===== config.mk =====
export PLATFORM = asap7
export DESIGN_NAME = adder_kernel_acc
export DESIGN_NICKNAME = d
export VERILOG_FILES = /design/src/rtl/adder_kernel_acc_pkg.sv /design/src/rtl/adder_tree_pipe.sv /design/src/rtl/adder_kernel_acc.sv
export SDC_FILE = /design/constraint.sdc
export NUM_CORES = 1
export LEC_CHECK = 0
export ABC_CLOCK_PERIOD_IN_PS = 560
export BUFFER_PORTS_ARGS = -buffer_cell BUFx2_ASAP7_75t_R
export CORE_UTILIZATION = 55
export CORNER = TC
export CTS_CLUSTER_DIAMETER = 50
export DETAILED_ROUTE_END_ITERATION = 8
export HOLD_SLACK_MARGIN = 2.0
export PLACE_DENSITY = 0.86
export SETUP_SLACK_MARGIN = 30.0
export SKIP_CTS_REPAIR_TIMING = 1
export SYNTH_ARGS = -nofsm -noshare
export SYNTH_HDL_FRONTEND = slang
export SYNTH_SLANG_ARGS = --single-unit
export TNS_END_PERCENT = 50

===== constraint.sdc =====
# times in ps, capacitances in fF
create_clock -name CLK -period 560 [get_ports CLK]
set_clock_uncertainty 10 [all_clocks]
set_input_delay 56 -clock CLK [delete_from_list [all_inputs] [get_ports CLK]]
set_output_delay 56 -clock CLK [all_outputs]
set_load 10 [all_outputs]

===== src/rtl/adder_kernel_acc_pkg.sv =====
// adder_kernel_acc_pkg: shared widths, accumulator states and beat sideband for the L1-distance engine.
package adder_kernel_acc_pkg;
    localparam int NBIT_DEF    = 8;
    localparam int NDATA_DEF   = 4;
    localparam int ACC_EXT_DEF = 8;
    localparam logic [0:0] IDLE = 1'b0;
    localparam logic [0:0] ACC  = 1'b1;
    typedef struct packed {
        logic first;
        logic last;
    } beat_flags_t;
endpackage


===== src/rtl/adder_tree_pipe.sv =====
// adder_tree_pipe: unsigned binary adder tree, one registered level per stage, with valid/flag sideband.
module adder_tree_pipe #(
    parameter int N  = 4,
    parameter int W  = 9,
    parameter int FW = 2
)(
    input  logic                     CLK,
    input  logic                     RSTN,
    input  logic                     in_valid,
    input  logic [FW-1:0]            in_flags,
    input  logic [N*W-1:0]           in_data,
    output logic                     out_valid,
    output logic [FW-1:0]            out_flags,
    output logic [W+$clog2(N)-1:0]   out_sum
);
    localparam int L = $clog2(N);
    logic [L-1:0]         v_sr;
    logic [L-1:0][FW-1:0] f_sr;
    always_ff @(posedge CLK or negedge RSTN) begin
        if (!RSTN) v_sr <= '0;
        else       v_sr <= L'({v_sr, in_valid});
    end
    always_ff @(posedge CLK) f_sr <= (L*FW)'({f_sr, in_flags});
    for (genvar l = 0; l < L; l++) begin : lv
        localparam int M  = N >> (l + 1);
        localparam int IW = W + l;
        logic [2*M*IW-1:0]   din;
        logic [M*(IW+1)-1:0] q;
        if (l == 0) begin : g_in
            assign din = in_data;
        end else begin : g_up
            assign din = lv[l-1].q;
        end
        always_ff @(posedge CLK)
            for (int i = 0; i < M; i++)
                q[i*(IW+1) +: IW+1] <= (IW+1)'(din[2*i*IW +: IW]) + (IW+1)'(din[(2*i+1)*IW +: IW]);
    end
    assign out_valid = v_sr[L-1];
    assign out_flags = f_sr[L-1];
    assign out_sum   = lv[L-1].q;
endmodule


===== src/rtl/adder_kernel_acc.sv =====
// adder_kernel_acc: pipelined AdderNet L1 engine, emits -sum|if-w| over a first/last delimited window.
module adder_kernel_acc
    import adder_kernel_acc_pkg::*;
#(
    parameter int NBIT    = NBIT_DEF,
    parameter int NDATA   = NDATA_DEF,
    parameter int ACC_EXT = ACC_EXT_DEF
)(
    input  logic                                       CLK,
    input  logic                                       RSTN,
    input  logic                                       i_valid,
    input  logic                                       i_first,
    input  logic                                       i_last,
    input  logic [NBIT*NDATA-1:0]                      i_if,
    input  logic [NBIT*NDATA-1:0]                      i_w,
    output logic                                       o_valid,
    output logic signed [NBIT+1+$clog2(NDATA)+ACC_EXT:0] o_sum,
    output logic                                       o_ovf,
    output logic                                       o_busy
);
    localparam int L    = $clog2(NDATA);
    localparam int DW   = NBIT + 1;
    localparam int TW   = DW + L;
    localparam int ACCW = TW + ACC_EXT;
    logic [NDATA*DW-1:0] d_n, d_q;
    logic [DW-1:0]       df;
    logic                a_v, t_v, done;
    beat_flags_t         a_f, t_f;
    logic [TW-1:0]       t_sum;
    logic [0:0]          state;
    logic [ACCW-1:0]     acc, acc_n;
    logic [ACCW:0]       sum_ext;
    logic                ovf, ovf_n, start;
    always_comb begin
        d_n = '0;
        df  = '0;
        for (int k = 0; k < NDATA; k++) begin
            df = {i_if[NBIT*k+NBIT-1], i_if[NBIT*k +: NBIT]} - {i_w[NBIT*k+NBIT-1], i_w[NBIT*k +: NBIT]};
            d_n[DW*k +: DW] = df[DW-1] ? -df : df;
        end
    end
    always_ff @(posedge CLK or negedge RSTN) begin
        if (!RSTN) a_v <= 1'b0;
        else       a_v <= i_valid;
    end
    always_ff @(posedge CLK) begin
        d_q <= d_n;
        a_f <= '{first: i_first, last: i_last};
    end
    adder_tree_pipe #(.N(NDATA), .W(DW), .FW($bits(beat_flags_t))) u_tree (
        .CLK       (CLK),
        .RSTN      (RSTN),
        .in_valid  (a_v),
        .in_flags  (a_f),
        .in_data   (d_q),
        .out_valid (t_v),
        .out_flags (t_f),
        .out_sum   (t_sum)
    );
    // An orphan beat arriving while idle opens a window just like a first beat.
    always_comb begin
        start   = t_f.first || state == IDLE;
        sum_ext = {1'b0, acc} + (ACCW+1)'(t_sum);
        acc_n   = start ? ACCW'(t_sum) : (sum_ext[ACCW] ? '1 : sum_ext[ACCW-1:0]);
        ovf_n   = !start && (ovf || sum_ext[ACCW]);
    end
    always_ff @(posedge CLK or negedge RSTN) begin
        if (!RSTN) begin
            state   <= IDLE;
            acc     <= '0;
            ovf     <= 1'b0;
            done    <= 1'b0;
            o_valid <= 1'b0;
            o_sum   <= '0;
            o_ovf   <= 1'b0;
        end else begin
            done    <= t_v && t_f.last;
            o_valid <= done;
            if (done) begin
                o_sum <= -{1'b0, acc};
                o_ovf <= ovf;
            end
            if (t_v) begin
                acc   <= acc_n;
                ovf   <= ovf_n;
                state <= t_f.last ? IDLE : ACC;
            end
        end
    end
    assign o_busy = state == ACC;
endmodule


=== Yosys cells after proc, flatten, opt, wreduce, memory -nomap -nowiden ===
Cells that the tools add are included.

* $add $sub $neg: 13
* Multiply operators: 0
* Divide/modulo/power cells: 0
* Magnitude comparators: 0
* Eq/ne operators: 0
* Shift operators: 0
* Multiplexer cells: 7
* Bitwise logic cells: 1
* Reductions and logical operators: 5

{| class="wikitable"
|+ Operators with widths
! operator !! number
|-
| 19-bit 2-to-1 mux || 2
|-
| 9-bit negation || 4
|-
| 8-bit by 8-bit subtractor with 9-bit output || 4
|-
| 8-bit 2-to-1 mux || 4
|-
| 19-bit by 11-bit adder with 20-bit output || 1
|-
| 9-bit by 9-bit adder with 10-bit output || 2
|-
| 19-bit negation with 20-bit output || 1
|-
| 10-bit by 10-bit adder with 11-bit output || 1
|-
| 1-bit logical AND || 2
|-
| 1-bit logical OR || 2
|-
| 1-bit zero test || 1
|-
| 1-bit 2-to-1 mux || 1
|-
| 1-bit NOT || 1
|}

* Flip-flop bits (word level): 120
* Latch bits: 0
* Bits in writable memories: 0
* ROM bits: 0
* Input port bits: 69
* Output and inout bits: 23
* Logic and storage cells: 46
* Memories kept: 0

=== Logic depth before layout (Yosys ltp) ===
* Depth after elaboration: 4
* Mapped depth: 16
* Gate-level depth less buffers: 16

=== Hierarchy ===
A second synthesis with hierarchy kept.

* Cells, all modules: 898
* Area total of the unflattened synthesis: 121.714 µm²

{| class="wikitable"
|+ Modules (own cells, without submodules)
! module !! times used !! cells each !! area an instance (µm²) !! sequential area each (µm²)
|-
| adder_kernel_acc || 1 || 665 || 88.238 || 28.139
|-
| adder_tree_pipe || 1 || 233 || 33.476 || 10.964
|}

=== Worst setup path before layout ===
OpenSTA, ideal clock, no wires.

* Path kind: input -> register
* Start: input i_if[0]
* End: register d_q[7]
* Setup time: 19.0 ps
* Data arrival time: 480.3 ps
* Required time: 531.0 ps
* Slack: 50.7 ps
* Cell stages on the path: 16
* Buffers on the path: 0
* Cells stage by stage: INVx1 -> AND2x2 -> FAx1 -> FAx1 -> INVx1 -> MAJx2 -> MAJx2 -> MAJx2 -> MAJx2 -> FAx1 -> OA31x2 -> OR2x2 -> OA31x2 -> AO21x1 -> AO21x1 -> XNOR2x2

* Longest elaborated chain between the ends: 3

{| class="wikitable"
|+ RTL lines
! item !! RTL line !! text
|-
| start: declaration || adder_kernel_acc.sv:14 || <nowiki>input logic [NBIT*NDATA-1:0] i_if,</nowiki>
|-
| 8-bit by 8-bit subtractor with 9-bit output (*) || adder_kernel_acc.sv:38 || <nowiki>df = {i_if[NBIT*k+NBIT-1], i_if[NBIT*k +: NBIT]} - {i_w[NBIT*k+NBIT-1], i_w[NBIT*k +: NBIT]};</nowiki>
|-
| 9-bit negation || adder_kernel_acc.sv:39 || <nowiki>d_n[DW*k +: DW] = df[DW-1] ? -df : df;</nowiki>
|-
| 8-bit 2-to-1 mux (*) || adder_kernel_acc.sv:39 ||
|-
| named net d_n[7] || adder_kernel_acc.sv:25 || <nowiki>logic [NDATA*DW-1:0] d_n, d_q;</nowiki>
|-
| end signal: assignment || adder_kernel_acc.sv:47 || <nowiki>d_q <= d_n;</nowiki>
|-
| end: declaration || adder_kernel_acc.sv:25 ||
|}

The timed path passes the listed nets; every way through them passes the cells marked *.
A chain may end at the register's enable or synchronous reset.

=== Worst setup path in the final report ===
Same ends and word-level chain as after synthesis.

==> metrics.md <==
| Metric | Value |
|---|---|
| Status | `finished, final reports clean` |
| Pint | `1.07 mW` |
| Clock transition at path regs | `15 ps` |
| Clock sinks | `120` |
| 1st-pass router iterations | `4` |
| Synth top area cells | `DFFHQNx1 19%, DFFASRHQNx1 16%, XNOR2x2 11%, XOR2x2 7.9%, MAJx2 7.1%` |
| Vias per Instance | `6.27` |
| Worst slew margin | `0.358` |
| Final setup viols | `0` |
| DRC | `0` |
| End of the critical path | `d_q[7]$_DFF_P_` |
| Setup_tns | `0 ps` |
| Layout Area Growth over Synthesis | `16.7%` |
| WP data arrival | `506 ps` |
| Crit. End Element | `flip-flop` |
| Maximum clock rate | `2250 MHz` |
| Worst skew pair latency | `84 ps` |
| Vias in the first global route | `6468` |
| Min Tclk post-route | `444 ps` |
| Cells after synthesis | `774` |
| GP Congestion | `0.541` |
| Share of cells above drive strength 1 | `0.475` |
| TritonCTS clock tree | `done` |
| DIE HEIGHT | `16.2 um` |
| Hold path cells | `3` |
| Die footprint | `263 um^2` |
| Lkg Pwr | `94.5 nW` |
| Asr flop ratio synth | `0.392` |
| Cell taking the most area after synthesis | `DFFHQNx1` |
| Antenna Violating Nets Remaining | `0` |
| Clock Path Buffers | `2` |
| Sw frac | `0.348` |
| H-Tree Depth | `4` |
| Hold Crit Class | `input port to flip-flop` |
| I/O pin cnt | `92` |
| Syn. warnings | `1` |
| Crit path kind | `input port to flip-flop` |
| Inst Count DP | `996` |
| Core box area | `199 um^2` |
| # rows | `52` |
| RR Endpoint | `acc[3]$_DFFE_PN0P_` |
| Non-filler cells, final | `1046` |
| Yosys cell types | `47` |
| Register bit total from synthesis | `120` |
| Synth top cells by count | `122 x INVx1, 79 x XNOR2x2, 73 x DFFHQNx1, 60 x MAJx2, 55 x XOR2x2` |
| NetSw | `571 uW` |
| CP max FO | `3` |
| Max VDD drop | `0.00427 V` |
| Final nets | `1020` |
| RSZ-0062 raised after global routing | `false` |
| Top-count cell post-synth | `INVx1` |
| Clk root buf | `BUFx4` |
| Port Buffers | `91` |
| WL/cell | `1.48 um` |
| RR Startpoint | `acc[4]$_DFFE_PN0P_` |
| Worst Reg-to-Reg Cells | `7` |
| Die width | `16.2 um` |
| Reg2reg setup slack | `162 ps` |
| Final wirelength | `1550 um` |
| Mean Syn Cell Area | `0.144 um^2` |
| ANT cells | `0` |
| Post-synthesis sequential area ratio | `0.352` |
| Crit path from | `i_if[0]` |
| Crit start category | `input port` |
| Grt total ovfl | `0` |
| Via Count | `6560` |
| Cell Area, Synth | `111 um^2` |
| Clock Power Share | `0.215` |
| Max Cap Viol | `0` |
| Final hold vios | `0` |
| CTS Buf Count | `17` |
| Cell Pwr Density | `12700 nW/um^2` |
| Iteration-0 DRC Markers | `93` |
| Final worst-path cycle share | `0.793` |
| Worst-margin pin slew | `205 ps` |
| GRT Overall Usage | `0.0750` |
| Area share of the largest cell type after synthesis | `0.192` |
| Initial Utilization | `0.559` |
| Sequential share of power | `0.303` |
| Post-DP HPWL | `1220 um` |
| Final Max Tran Viols | `0` |
| Combinational Power Share | `0.482` |
| First-pass GRT wire length | `2670 um` |
| Pin count of the biggest net entering global routing | `48` |
| Synth Flop Type | `DFFHQNx1` |
| Required time of the critical path | `622 ps` |
[sequential cells by signal, summed over array words and instances, names as in the netlist]
register	flops
o_ovf	1
a_f	2
ovf	1
u_tree.f_sr	2
o_valid	1
u_tree.out_sum	11
d_q	36
done	1
a_v	1
u_tree.out_flags	2
o_sum	20
u_tree.lv.q	20
o_busy	1
acc	19
u_tree.v_sr	2
[worst max-delay path, cell delays in order]
cell and delay [ps]:
BUFx2 15, BUFx2 20, INVx1 8, AND2x2 21, FAx1 28, FAx1 39, INVx1 14, MAJx2 28
MAJx2 30, MAJx2 29, MAJx2 29, FAx1 25, OA31x2 38, OR2x2 22, OA31x2 27, AO21x1 20
AO21x1 20, XNOR2x2 35
[per-stage QoR]
| step | hold WS, ps | util | power, mW | area (um^2) | setup WS [ps] |
|---|---|---|---|---|---|
| floorplan | 24.8 | - | 1.24 | 113 | 50.7 |
| global placement | 32.8 | 0.609 | 1.28 | 121 | 55.0 |
| detailed placement | 32.7 | 0.609 | 1.29 | 121 | 49.1 |
| CTS | -39.3 | 0.646 | 1.65 | 128 | 133 |
| global route | 8.62 | 0.653 | 1.70 | 130 | 103 |
| finish | 9.80 | 0.653 | 1.64 | 130 | 116 |
[worst min path at each step]
stage / from / to / slack [ps]
4_1_cts: i_valid / a_v$_DFF_PN0_ / -39
5_1_grt: i_w[15] / d_q[16]$_DFF_P_ / 9
3_3_place_gp: u_tree.f_sr[0]$_DFF_P_ / u_tree.out_flags[0]$_DFF_P_ / 33
3_5_place_dp: a_f[1]$_DFF_P_ / u_tree.f_sr[1]$_DFF_P_ / 33
6_report: i_w[31] / d_q[34]$_DFF_P_ / 10
2_1_floorplan: RSTN / a_v$_DFF_PN0_ / 25
[placed cells by master (no fill, tap or decap), types with 3 or more instances in the layout]
cell,synthesis,routed
AO221x1,7,7
BUFx2,15,109
TIELOx1,1,4
OAI21x1,15,15
FAx1,22,22
DFFHQNx1,73,73
OA21x2,20,20
AOI21x1,10,10
AND4x2,3,3
DFFASRHQNx1,47,47
OR2x2,23,23
AOI211x1,10,10
OR3x1,13,13
XNOR2x2,79,79
AND2x2,41,41
AO21x1,40,40
INVx1,122,122
MAJx2,60,60
BUFx3,8,5
NOR2x1,10,10
AO22x1,5,5
NAND2x1,26,26
BUFx10,0,17
OA31x2,3,3
INVx6,0,3
TIEHIx1,1,47
AND4x1,5,5
BUFx24,0,5
OR4x1,9,9
AND3x1,18,18
XOR2x2,55,55
OA211x2,5,5
[cells by family after synthesis]
group	share of synthesized area
AND/OR/NAND/NOR	0.130
flip-flops	0.352
XOR/XNOR	0.197
adder cells (fa/ha/maj)	0.111
buffers and inverters	0.0689
AO/OA/AOI/OAI	0.141
other	0.000787
[routing by layer]
layer  global-route usage  wire length, um
M2                  0.145              540
M3                  0.165              821
M4                 0.0308              142
M5                 0.0230               49
M6                      0                0
M7                      0                0
[power groups by stage]
| stage | Clock, mW | Sequential (mW) | Combinational, mW |
|---|---|---|---|
| 6_report | 0.353 | 0.498 | 0.791 |
| 5_1_grt | 0.364 | 0.505 | 0.827 |
| 4_1_cts | 0.355 | 0.499 | 0.792 |
| 3_5_place_dp | 0 | 0.505 | 0.789 |
| 3_3_place_gp | 0 | 0.503 | 0.780 |
| 2_1_floorplan | 0 | 0.464 | 0.772 |
[layout make-up]
cell class / instances / area [um^2]
Tie cell: 51 / 2.23
Clock inverter: 9 / 1.59
Clock buffer: 23 / 5.76
Tap cell: 104 / 3.03
Multi-Input combinational cell: 503 / 64.3
Inverter: 122 / 5.34
Fill cell: 890 / 68.9
Sequential cell: 120 / 39.1
Timing Repair Buffer: 114 / 8.38
No activity file was read; power rests on OpenSTA's default activity.
